## config.mk

```make
export PLATFORM = asap7
export DESIGN_NAME = div_step_stage
export DESIGN_NICKNAME = d
export VERILOG_FILES = /design/src/rtl/div_step_stage.sv
export SDC_FILE = /design/constraint.sdc
export NUM_CORES = 1
export LEC_CHECK = 0
export BUFFER_PORTS_ARGS = -buffer_cell BUFx2_ASAP7_75t_R
export CORE_UTILIZATION = 59
export CORNER = TC
export DETAILED_ROUTE_END_ITERATION = 12
export HOLD_SLACK_MARGIN = 10.0
export PLACE_DENSITY = 0.95
export SYNTH_ARGS = -nofsm -noshare
export SYNTH_HDL_FRONTEND = slang
export SYNTH_SLANG_ARGS = --single-unit
```

## constraint.sdc

```tcl
# times in ps, capacitances in fF
create_clock -name clock -period 750 [get_ports clock]
set_input_delay 112.5 -clock clock [delete_from_list [all_inputs] [get_ports clock]]
set_output_delay 112.5 -clock clock [all_outputs]
set_load 0.5 [all_outputs]
```

## src/rtl/div_step_stage.sv

```systemverilog
// One restoring-division step (trial subtract, quotient-bit insert, divisor shift) into a 1-entry output slot.
// Latency: 1 cycle from accept to valid_out; one operation per cycle when downstream is ready.
// Backpressure: ready_in = ~valid_out | ready_out; a full slot with ready_out low holds every output.
module div_step_stage #(
    parameter int divisorBITS  = 8,
    parameter int dividendBITS = 16,
    parameter int TAGBITS      = 4,
    localparam int addBITS     = divisorBITS + dividendBITS - 1
) (
    input  logic                    clock,
    input  logic                    reset_n,
    input  logic                    valid_in,
    output logic                    ready_in,
    input  logic [addBITS-1:0]      rem_in,
    input  logic [addBITS-1:0]      div_in,
    input  logic [dividendBITS-1:0] quo_in,
    input  logic                    dz_in,
    input  logic [TAGBITS-1:0]      tag_in,
    output logic                    valid_out,
    input  logic                    ready_out,
    output logic [addBITS-1:0]      rem_out,
    output logic [addBITS-1:0]      div_out,
    output logic [dividendBITS-1:0] quo_out,
    output logic                    dz_out,
    output logic [TAGBITS-1:0]      tag_out
);

    logic [addBITS:0]        diff;
    logic                    borrow;
    logic                    accept;
    logic                    valid_d,  valid_q;
    logic [addBITS-1:0]      rem_d,    rem_q;
    logic [addBITS-1:0]      div_d,    div_q;
    logic [dividendBITS-1:0] quo_d,    quo_q;
    logic                    dz_q;
    logic [TAGBITS-1:0]      tag_q;

    // The extra top bit of the difference is the borrow: set when the divisor does not fit.
    always_comb begin
        diff   = {1'b0, rem_in} - {1'b0, div_in};
        borrow = diff[addBITS];
        rem_d  = borrow ? rem_in : diff[addBITS-1:0];
        div_d  = div_in >> 1;
        quo_d  = (quo_in << 1) | {{(dividendBITS-1){1'b0}}, ~borrow};
    end

    assign ready_in = ~valid_q | ready_out;
    assign accept   = valid_in & ready_in;
    assign valid_d  = accept | (valid_q & ~ready_out);

    always_ff @(posedge clock or negedge reset_n) begin
        if (!reset_n) begin
            valid_q <= 1'b0;
            rem_q   <= '0;
            div_q   <= '0;
            quo_q   <= '0;
            dz_q    <= 1'b0;
            tag_q   <= '0;
        end else begin
            valid_q <= valid_d;
            // Data registers only move on accept so bubbles leave the slot contents untouched.
            if (accept) begin
                rem_q <= rem_d;
                div_q <= div_d;
                quo_q <= quo_d;
                dz_q  <= dz_in;
                tag_q <= tag_in;
            end
        end
    end

    assign valid_out = valid_q;
    assign rem_out   = rem_q;
    assign div_out   = div_q;
    assign quo_out   = quo_q;
    assign dz_out    = dz_q;
    assign tag_out   = tag_q;

endmodule

```

==> results of run 1 <==
state kept, by name, summed over array words and instances, names as in the netlist:
name       count
div_out       22
dz_out         1
quo_out       16
rem_out       23
tag_out        4
valid_out      1
worst register-to-register path: cells and delay by family (launching register included):
family / cells / stage delay (ps)
simple gates: 3 / 146
buf+inv: 2 / 79
flops: 1 / 62
compound gates: 1 / 36
cell type report:
class                      instances  share of cell area, %
timing repair buffer             141                  11.98
clock inverter                     3                 0.2689
sequential                        67                  29.27
multi-input combinational        360                  45.00
clock buffer                      13                  1.697
tap                               80                  2.689
inverter                         112                  5.663
tie                               68                  3.428
how the worst min path moves through the flow:
stage / startpoint / end / slack (ps)
after floorplan: rem_out[1] / rem_out[1] / 56
after global placement: rem_out[1] / rem_out[1] / 59
after detailed placement: rem_out[1] / rem_out[1] / 59
after CTS: rem_out[1] / rem_out[1] / 58
after global routing: rem_out[1] / rem_out[1] / 59
final: rem_out[1] / rem_out[1] / 57
cells by family after synthesis:
logic type	count (synthesis)	synth area share, %
compound gates	146	21.80
xor+xnor	48	10.88
fa+ha+maj	13	2.481
buf+inv	140	10.00
flops	67	35.42
other cells	2	0.1220
simple gates	153	19.30
stage by stage:
step	utilization (%)	cells
after floorplan	-	635
after global routing	73.29	844
final	73.29	844
after detailed placement	71.85	828
after global placement	71.85	828
after CTS	73.29	844
synth_stat cells (all sizes together), types with 2 or more instances:
cell and number:
AO31 2, MAJ 12, OA211 17, AND4 5, AOI21 4, AOI211 2, INV 112, OR3 17
OAI21 4, AND3 58, DFFASRHQN 67, OA31 2, AO221 3, AO211 2, OR2 2, OR4 10
XOR2 4, NOR2 7, AO32 3, BUF 28, XNOR2 44, AO21 77, AOI22 3, AND2 31
NAND2 21, OA21 22
report_power, final:
group	total [mW]	switching, mW	internal (mW)	leakage [nW]
clock network	0.0758	0.0389	0.0369	2.08
logic	0.132	0.0633	0.0688	43.4
registers	0.115	0.00527	0.109	11.9
total	0.323	0.107	0.215	57.4
metal layers:
layer	share of wire [%]	routed length, um	up-vias
M7	0	0	-
M6	0	0	0
M5	4.2	68	0
M4	14	231	80
M3	49	789	450
M2	33	528	3128
M1	-	-	2182
==> flow_summary.yaml, run 1 <==
cts:
  cts_max_path_buffers: 2
  ctsHtreeMaxLevel: 3
  cts_buffers: 9
  holdBufCountCts: 0
  cts_root_buf: "BUFx4"
  postCtsSetupBuffers: 0
  ctsResizeCount: 0
  cts.sinks: 67
  cts_tree: "done"
  insertion_delay_ps: 62
  path_clk_slew_ps: 23
yosys:
  synth_area_leaders: "DFFASRHQNx1 35%, AO21x1 9.3%, XNOR2x2 8.3%"
  synth.largest_area_cell: "DFFASRHQNx1"
  ys.flop_type: "DFFASRHQNx1"
  synth_warnings: 1
  yosys_register_bits: 67
  ys_async_sr_fraction_pct: 100.0
  syn_avg_cell_area_um2: 0.1260
  synth.top_cell.area_share_pct: 35.42
  synthCells: 569
  synth_cell_types: 45
  syn-cell-area_um2: 71.70
  synth_sequential_area_ratio_pct: 35.42
routing:
  via_per_inst: 6.919
  wl_um: 1617
  wire_per_inst_um: 1.916
  vias: 5840
  postRouteAntennaNets: 0
  first_pass_iters: 4
  drtIter0Drc: 137
  remaining_drc_errors: 0
finish:
  area_growth_syn_to_layout_pct: 21.01
  final-seq-area_um2: 25.40
  fin_nets: 831
  nFillCells: 586
  diodes: 0
  layout_commonest_cell: "BUFx2"
  drive_gt1_share_pct: 38.48
  design_area_um2: 86.77
  mostFrequentLayoutCells: "139 x BUFx2, 111 x INVx1, 76 x AO21x1, 67 x DFFASRHQNx1, 67 x TIEHIx1"
  multi_input_area_um2: 39.05
timing:
  whs_ps: 57.35
  finalSetupTns_ps: 0
  hold_viol: 0
  fmax_mhz: 2375
  slew_violations: 0
  final.period_utilization_pct: 56.13
  slew_headroom_pct: 31.51
  rsz0062_at_grt: "no"
  finalWorstPathRequiredPeriod_ps: 421.0
  worst_slack_ps: 329.0
  setup_viol: 0
  clock_skew_ps: 3.594
  tightest_slew_ps: 219.2
critical_path:
  reg2reg_slack_ps: 421
  r2r-start: "valid_out"
  slowest_delay_ps: 39
  r2r.worst_path.cells: 6
  cp-endpoint: "rem_out[20]"
  cpMaxStageDelayCell: "OR4x1"
  path_buf_inv: 2
  critPathKind: "input port to flop"
  path_depth: 13
  critPathLaunch: "rem_in[0]"
  critical_path.top_delay_family: "compound AO/OA/AOI/OAI gates"
  critPathArrivalTime_ps: 478
  path_cells: "BUFx2 > INVx1 > AND2x2 > FAx1 > MAJx2 > OA211x2 > AO211x2 > AO21x1 > AO21x2 > AO221x1 > XNOR2x1 > OR4x1 > AND3x2"
  end_kind: "flop"
  start_kind: "input port"
  reg2reg_to: "rem_out[17]"
  cp.required_ps: 807
  path_max_fanout: 4
grt:
  grt_pass1_vias: 5557
  grt_util_m2_pct: 25.44
  grt_max_degree: 68
  grt_pass1_wl_um: 2580
  grtUsagem4_pct: 3.972
  grt_most_used_layer: "M2"
  grt_remaining_overflow: 0
  grtUsagem3_pct: 24.24
  grtUsageTotal_pct: 11.66
floorplanning:
  start_util_pct: 60.57
  io_pins: 140
  coreArea_um2: 118.4
  die_y_um: 13.02
  dieArea_um2: 169.6
  die_width_um: 13.02
  row_count: 40
placed_design:
  dpl_worst_slack_ps: 270.4
  gp_congestion: 0.5695
  port_buffers: 137
  postPlaceCellArea_um2: 85.06
  hpwl_um: 1202
pwr:
  totalPowerFinal_uw: 322.5
  vdd_drop_max_v: 0.002288
  powerDensity_nw_per_um2: 3717
  p_leak_nw: 57.37
flow_run:
  maxCapViolCount: 0
worst_hold_path:
  hold_class: "flop to flop"
  hold_path_depth: 1
run_status:
  status: "finished clean"
No activity file was read; power rests on OpenSTA's default activity.
==> inputs of run 2 (changes only) <==
--- a/config.mk
+++ b/config.mk
@@ -6,11 +6,11 @@
 export NUM_CORES = 1
 export LEC_CHECK = 0
 export BUFFER_PORTS_ARGS = -buffer_cell BUFx2_ASAP7_75t_R
-export CORE_UTILIZATION = 59
+export CORE_UTILIZATION = 50
 export CORNER = TC
 export DETAILED_ROUTE_END_ITERATION = 12
 export HOLD_SLACK_MARGIN = 10.0
-export PLACE_DENSITY = 0.95
+export PLACE_DENSITY = 0.9
 export SYNTH_ARGS = -nofsm -noshare
 export SYNTH_HDL_FRONTEND = slang
 export SYNTH_SLANG_ARGS = --single-unit
==> constraint.sdc (replaced) <==
# times in ps, capacitances in fF
create_clock -name clock -period 340 [get_ports clock]
set_input_delay 51 -clock clock [delete_from_list [all_inputs] [get_ports clock]]
set_output_delay 51 -clock clock [all_outputs]
set_load 0.5 [all_outputs]
==> run 2 against run 1 <==
Effect of this change: register-to-register slack lost 330 ps; count of clock-buffer cells in the layout shrank 2; sequential power grew 120%; clock skew shrank 1.3 ps; critical path depth is the same; sequential share of layout area shrank 2.8 points; non-clock buffer count grew 97; highest routed layer unchanged; first-iteration DRC count grew 13%; final area grew 11%; clock power grew 120%; critical endpoint is now rem_out[16]; final cell count grew 12%; combinational power grew 150%.
==> flow_summary.yaml, run 2 (synthesis gave the netlist of run 1 again) <==
run_status:
  status: "finished clean"
cts:
  cts_buffers: 9
  ctsHtreeMaxLevel: 3
  cts_max_path_buffers: 2
  path_clk_slew_ps: 23
  insertion_delay_ps: 62
  cts_root_buf: "BUFx4"
  cts.sinks: 67
  cts_tree: "done"
timing:
  worst_slack_ps: 6.199
  clock_skew_ps: 2.341
  rsz0062_at_grt: "no"
  slew_violations: 0
  hold_viol: 0
  whs_ps: 17.45
  fmax_mhz: 2996
  tightest_slew_ps: 131.2
  finalWorstPathRequiredPeriod_ps: 333.8
  setup_viol: 0
  slew_headroom_pct: 59.01
  final.period_utilization_pct: 98.18
  finalSetupTns_ps: 0
grt:
  grt_remaining_overflow: 0
  grtUsageTotal_pct: 10.93
  grt_pass1_vias: 5889
  grt_pass1_wl_um: 2764
  grt_max_degree: 57
critical_path:
  critPathKind: "input port to flop"
  critPathArrivalTime_ps: 391
  cpMaxStageDelayCell: "OA211x2"
  end_kind: "flop"
  critical_path.top_delay_family: "compound AO/OA/AOI/OAI gates"
  path_buf_inv: 3
  reg2reg_slack_ps: 86
  crit_top_cell: "OA211x2"
  slowest_delay_ps: 35
  path_cells: "BUFx2 > INVx8 > AND2x4 > FAx1 > MAJx2 > OA211x2 > AO211x2 > BUFx3 > AOI22x1 > OA211x2 > XNOR2x2 > OR3x1 > OA211x2"
  path_max_fanout: 3
  start_kind: "input port"
  cp.required_ps: 397
placed_design:
  hpwl_um: 1366
  port_buffers: 137
  postPlaceCellArea_um2: 94.22
  dpl_worst_slack_ps: -56.24
  gp_congestion: 0.5830
routing:
  drt-m2-wl_um: 610
  wire_per_inst_um: 1.816
  remaining_drc_errors: 0
  dr_wl_m4_um: 210
  postRouteAntennaNets: 0
  wl_um: 1723
  route.m3.wl_um: 828
  first_pass_iters: 3
  drtIter0Drc: 155
  vias: 6245
  via_per_inst: 6.581
pwr:
  vdd_drop_max_v: 0.002168
  powerDensity_nw_per_um2: 7825
  p_leak_nw: 68.50
finish:
  drive_gt1_share_pct: 45.64
  largest_reg_flops: 23
  layout_commonest_cell: "BUFx2"
  design_area_um2: 96.01
  fin_nets: 928
  mostFrequentLayoutCells: "138 x BUFx2, 109 x INVx1, 95 x BUFx3, 76 x AO21x1"
  diodes: 0
  area_growth_syn_to_layout_pct: 33.90
  post-route-util_pct: 67.72
floorplanning:
  start_util_pct: 50.58
  io_pins: 140
  die_y_um: 13.98
  coreArea_um2: 141.8
  row_count: 44
  dieArea_um2: 195.3
  die_width_um: 13.98
flow_run:
  maxCapViolCount: 0
worst_hold_path:
  hold_class: "input port to asynchronous set/reset pin"
[run 2: routing by layer]
metal	share of wire [%]	track usage, %
M7	0	0
M6	0	0
M5	4.2	3.817
M4	12	2.982
M3	48	21.91
M2	35	24.59
[run 2: path summary, 6_finish.rpt]
| kind | to | start | cells past startpoint |
|---|---|---|---|
| hold reg to reg | rem_out[1] | rem_out[1] | 1 |
| min in group clock | quo_out[1] | quo_in[0] | 3 |
| setup / recovery | rem_out[16] | rem_in[0] | 13 |
| hold / removal | rem_out[0] | reset_n | 2 |
| max in group asynchronous | tag_out[3] | reset_n | 3 |
| setup reg to reg | rem_out[13] | valid_out | 5 |
[run 2: area by class of cell]
cell class | instances | area, um^2
fill | 749 | 45.77
multi-input combinational | 360 | 39.22
sequential | 67 | 25.40
timing repair buffer | 238 | 19.10
inverter | 112 | 5.030
tie | 68 | 2.974
tap | 88 | 2.566
clock buffer | 11 | 1.298
clock inverter | 5 | 0.4228
[run 2: timing repair]
action                    4_1_cts  5_1_grt
hold buffers                    1        0
resized for setup               0        0
hold endpoints to repair       26        0
setup buffers                   0        0
[run 2: metrics by stage]
stage,power (mW),instances
2_1_floorplan,0.4656,635
3_3_place_gp,0.5807,932
3_5_place_dp,0.5859,932
4_1_cts,0.7527,949
5_1_grt,0.7782,949
6_report,0.7512,949
[run 2: power by group]
group | leakage, nW | internal (mW) | total (mW) | switching, mW
Clock | 2.11 | 0.0768 | 0.170 | 0.0930
Combinational | 54.5 | 0.181 | 0.329 | 0.148
Sequential | 11.9 | 0.241 | 0.252 | 0.0116
Total | 68.5 | 0.499 | 0.751 | 0.252
==> inputs of run 3 (changes only) <==
--- a/config.mk
+++ b/config.mk
@@ -6,11 +6,13 @@
 export NUM_CORES = 1
 export LEC_CHECK = 0
 export BUFFER_PORTS_ARGS = -buffer_cell BUFx2_ASAP7_75t_R
-export CORE_UTILIZATION = 50
+export CORE_MARGIN = 1
+export CORE_UTILIZATION = 51
 export CORNER = TC
+export CTS_BUF_LIST = BUFx8_ASAP7_75t_R
 export DETAILED_ROUTE_END_ITERATION = 12
 export HOLD_SLACK_MARGIN = 10.0
-export PLACE_DENSITY = 0.9
+export PLACE_DENSITY = 0.92
 export SYNTH_ARGS = -nofsm -noshare
 export SYNTH_HDL_FRONTEND = slang
 export SYNTH_SLANG_ARGS = --single-unit
==> run 3 against run 2 <==
Effect of this change: register-to-register slack lost 21 ps; non-clock buffer count shrank 6; critical endpoint is now rem_out[20]; highest routed layer unchanged; global-route usage shrank 0.24 points; fmax shrank 0.60%.
==> flow_summary.yaml, run 3 (synthesis gave the netlist of run 1 again) <==
finish:
  diodes: 0
  largest_reg_flops: 23
  fin_nets: 922
  area_growth_syn_to_layout_pct: 34.08
  mostFrequentLayoutCells: "136 x BUFx2, 109 x INVx1, 88 x BUFx3, 76 x AO21x1"
  drive_gt1_share_pct: 45.20
  layout_commonest_cell: "BUFx2"
critical_path:
  cp.required_ps: 387
  critPathLaunch: "rem_in[0]"
  r2r-start: "valid_out"
  path_buf_inv: 2
  slowest_delay_ps: 38
  path_depth: 13
  end_kind: "flop"
  critical_path.top_delay_family: "compound AO/OA/AOI/OAI gates"
  r2r.worst_path.cells: 5
  cpMaxStageDelayCell: "OR4x1"
  path_cells: "BUFx3 > INVx8 > AND2x4 > FAx1 > MAJx2 > OA211x2 > AO211x2 > AO21x1 > AO21x2 > AO221x1 > XNOR2x1 > OR4x1 > AND3x2"
  start_kind: "input port"
  critPathKind: "input port to flop"
  critPathArrivalTime_ps: 383
  path_max_fanout: 3
routing:
  drtIter0Drc: 178
  vias: 6197
  first_pass_iters: 5
  wire_per_inst_um: 1.798
  postRouteAntennaNets: 0
  remaining_drc_errors: 0
  wl_um: 1690
  via_per_inst: 6.593
timing:
  finalWorstPathRequiredPeriod_ps: 335.8
  final.period_utilization_pct: 98.77
  slew_headroom_pct: 44.15
  hold_viol: 0
  tightest_slew_ps: 178.7
  rsz0062_at_grt: "no"
  clock_skew_ps: 3.474
  slew_violations: 0
  setup_viol: 0
  fmax_mhz: 2978
  worst_slack_ps: 4.194
cts:
  cts.sinks: 67
  insertion_delay_ps: 55
  holdBufCountCts: 0
  ctsHtreeMaxLevel: 3
  path_clk_slew_ps: 16
  cts_tree: "done"
  cts_buffers: 9
  cts_root_buf: "BUFx8"
  cts_max_path_buffers: 2
floorplanning:
  dieArea_um2: 192.0
  die_y_um: 13.86
  row_count: 43
  start_util_pct: 52.22
  coreArea_um2: 137.3
  io_pins: 140
  die_width_um: 13.86
placed_design:
  hpwl_um: 1314
  dpl_worst_slack_ps: -56.98
  gp_congestion: 0.5690
  port_buffers: 137
run_status:
  status: "finished clean"
pwr:
  totalPowerFinal_uw: 783.2
  powerDensity_nw_per_um2: 8147
  vdd_drop_max_v: 0.003331
  p_leak_nw: 69.11
grt:
  grt_max_degree: 51
  grt_remaining_overflow: 0
  grt_pass1_vias: 5821
  grtUsageTotal_pct: 10.69
  grt_pass1_wl_um: 2691
worst_hold_path:
  hold_class: "input port to asynchronous set/reset pin"
flow_run:
  maxCapViolCount: 0
## run 3: power breakdown
group	switching, mW	internal, mW
clock	0.0885	0.114
sequential	0.0114	0.242
combinational	0.147	0.180
total	0.247	0.536
## run 3: worst paths after layout
path / slack [ps] / end
max: 4 / rem_out[20]
max reg2reg: 65 / rem_out[2]
min in group clock: 29 / quo_out[5]
min reg2reg: 60 / rem_out[1]
min: 21 / rem_out[11]
max in group asynchronous: 222 / rem_out[19]
## run 3: worst reg2reg max path: stages (launching register included)
cell,delay (ps)
DFFASRHQNx1,59
OR2x2,48
NAND2x1,24
BUFx6f,37
OR4x1,65
OA211x2,36
## run 3: metal layers
metal | wire, um | part of all wire [%] | up-vias | track usage, %
M3 | 794 | 47 | 476 | 21.32
M6 | 0 | 0 | 0 | 0
M1 | - | - | 2361 | -
M4 | 250 | 15 | 82 | 3.960
M2 | 567 | 34 | 3278 | 23.54
M5 | 78 | 4.6 | 0 | 3.703
M7 | 0 | 0 | - | 0
## run 3: area by class of cell
type | count | area (um^2)
clock buffer | 11 | 1.925
inverter | 112 | 5.030
sequential | 67 | 25.40
tie | 68 | 2.974
clock inverter | 4 | 0.3062
multi-input combinational | 360 | 39.22
fill | 728 | 41.16
timing repair buffer | 232 | 18.78
tap | 86 | 2.508
## run 3: timing repair
| action | in CTS | in global routing |
|---|---|---|
| cloned | 0 | 0 |
| resized for setup | 1 | 0 |
| setup endpoints to repair | 2 | 1 |
| setup buffers | 1 | 0 |
| pin swaps | 6 | 1 |
## run 3: stage by stage
stage / util (%) / area, um^2 / hold WS [ps] / setup TNS, ps / std cells
floorplan: - / 75.09 / 29.84 / -62.40 / 635
global placement: 68.32 / 93.81 / 58.54 / -849.6 / 924
detailed placement: 68.32 / 93.81 / 59.88 / -873.3 / 924
CTS: 70.02 / 96.14 / 24.96 / 0 / 940
global route: 70.02 / 96.14 / 24.24 / 0 / 940
finish: 70.02 / 96.14 / 21.16 / 0 / 940
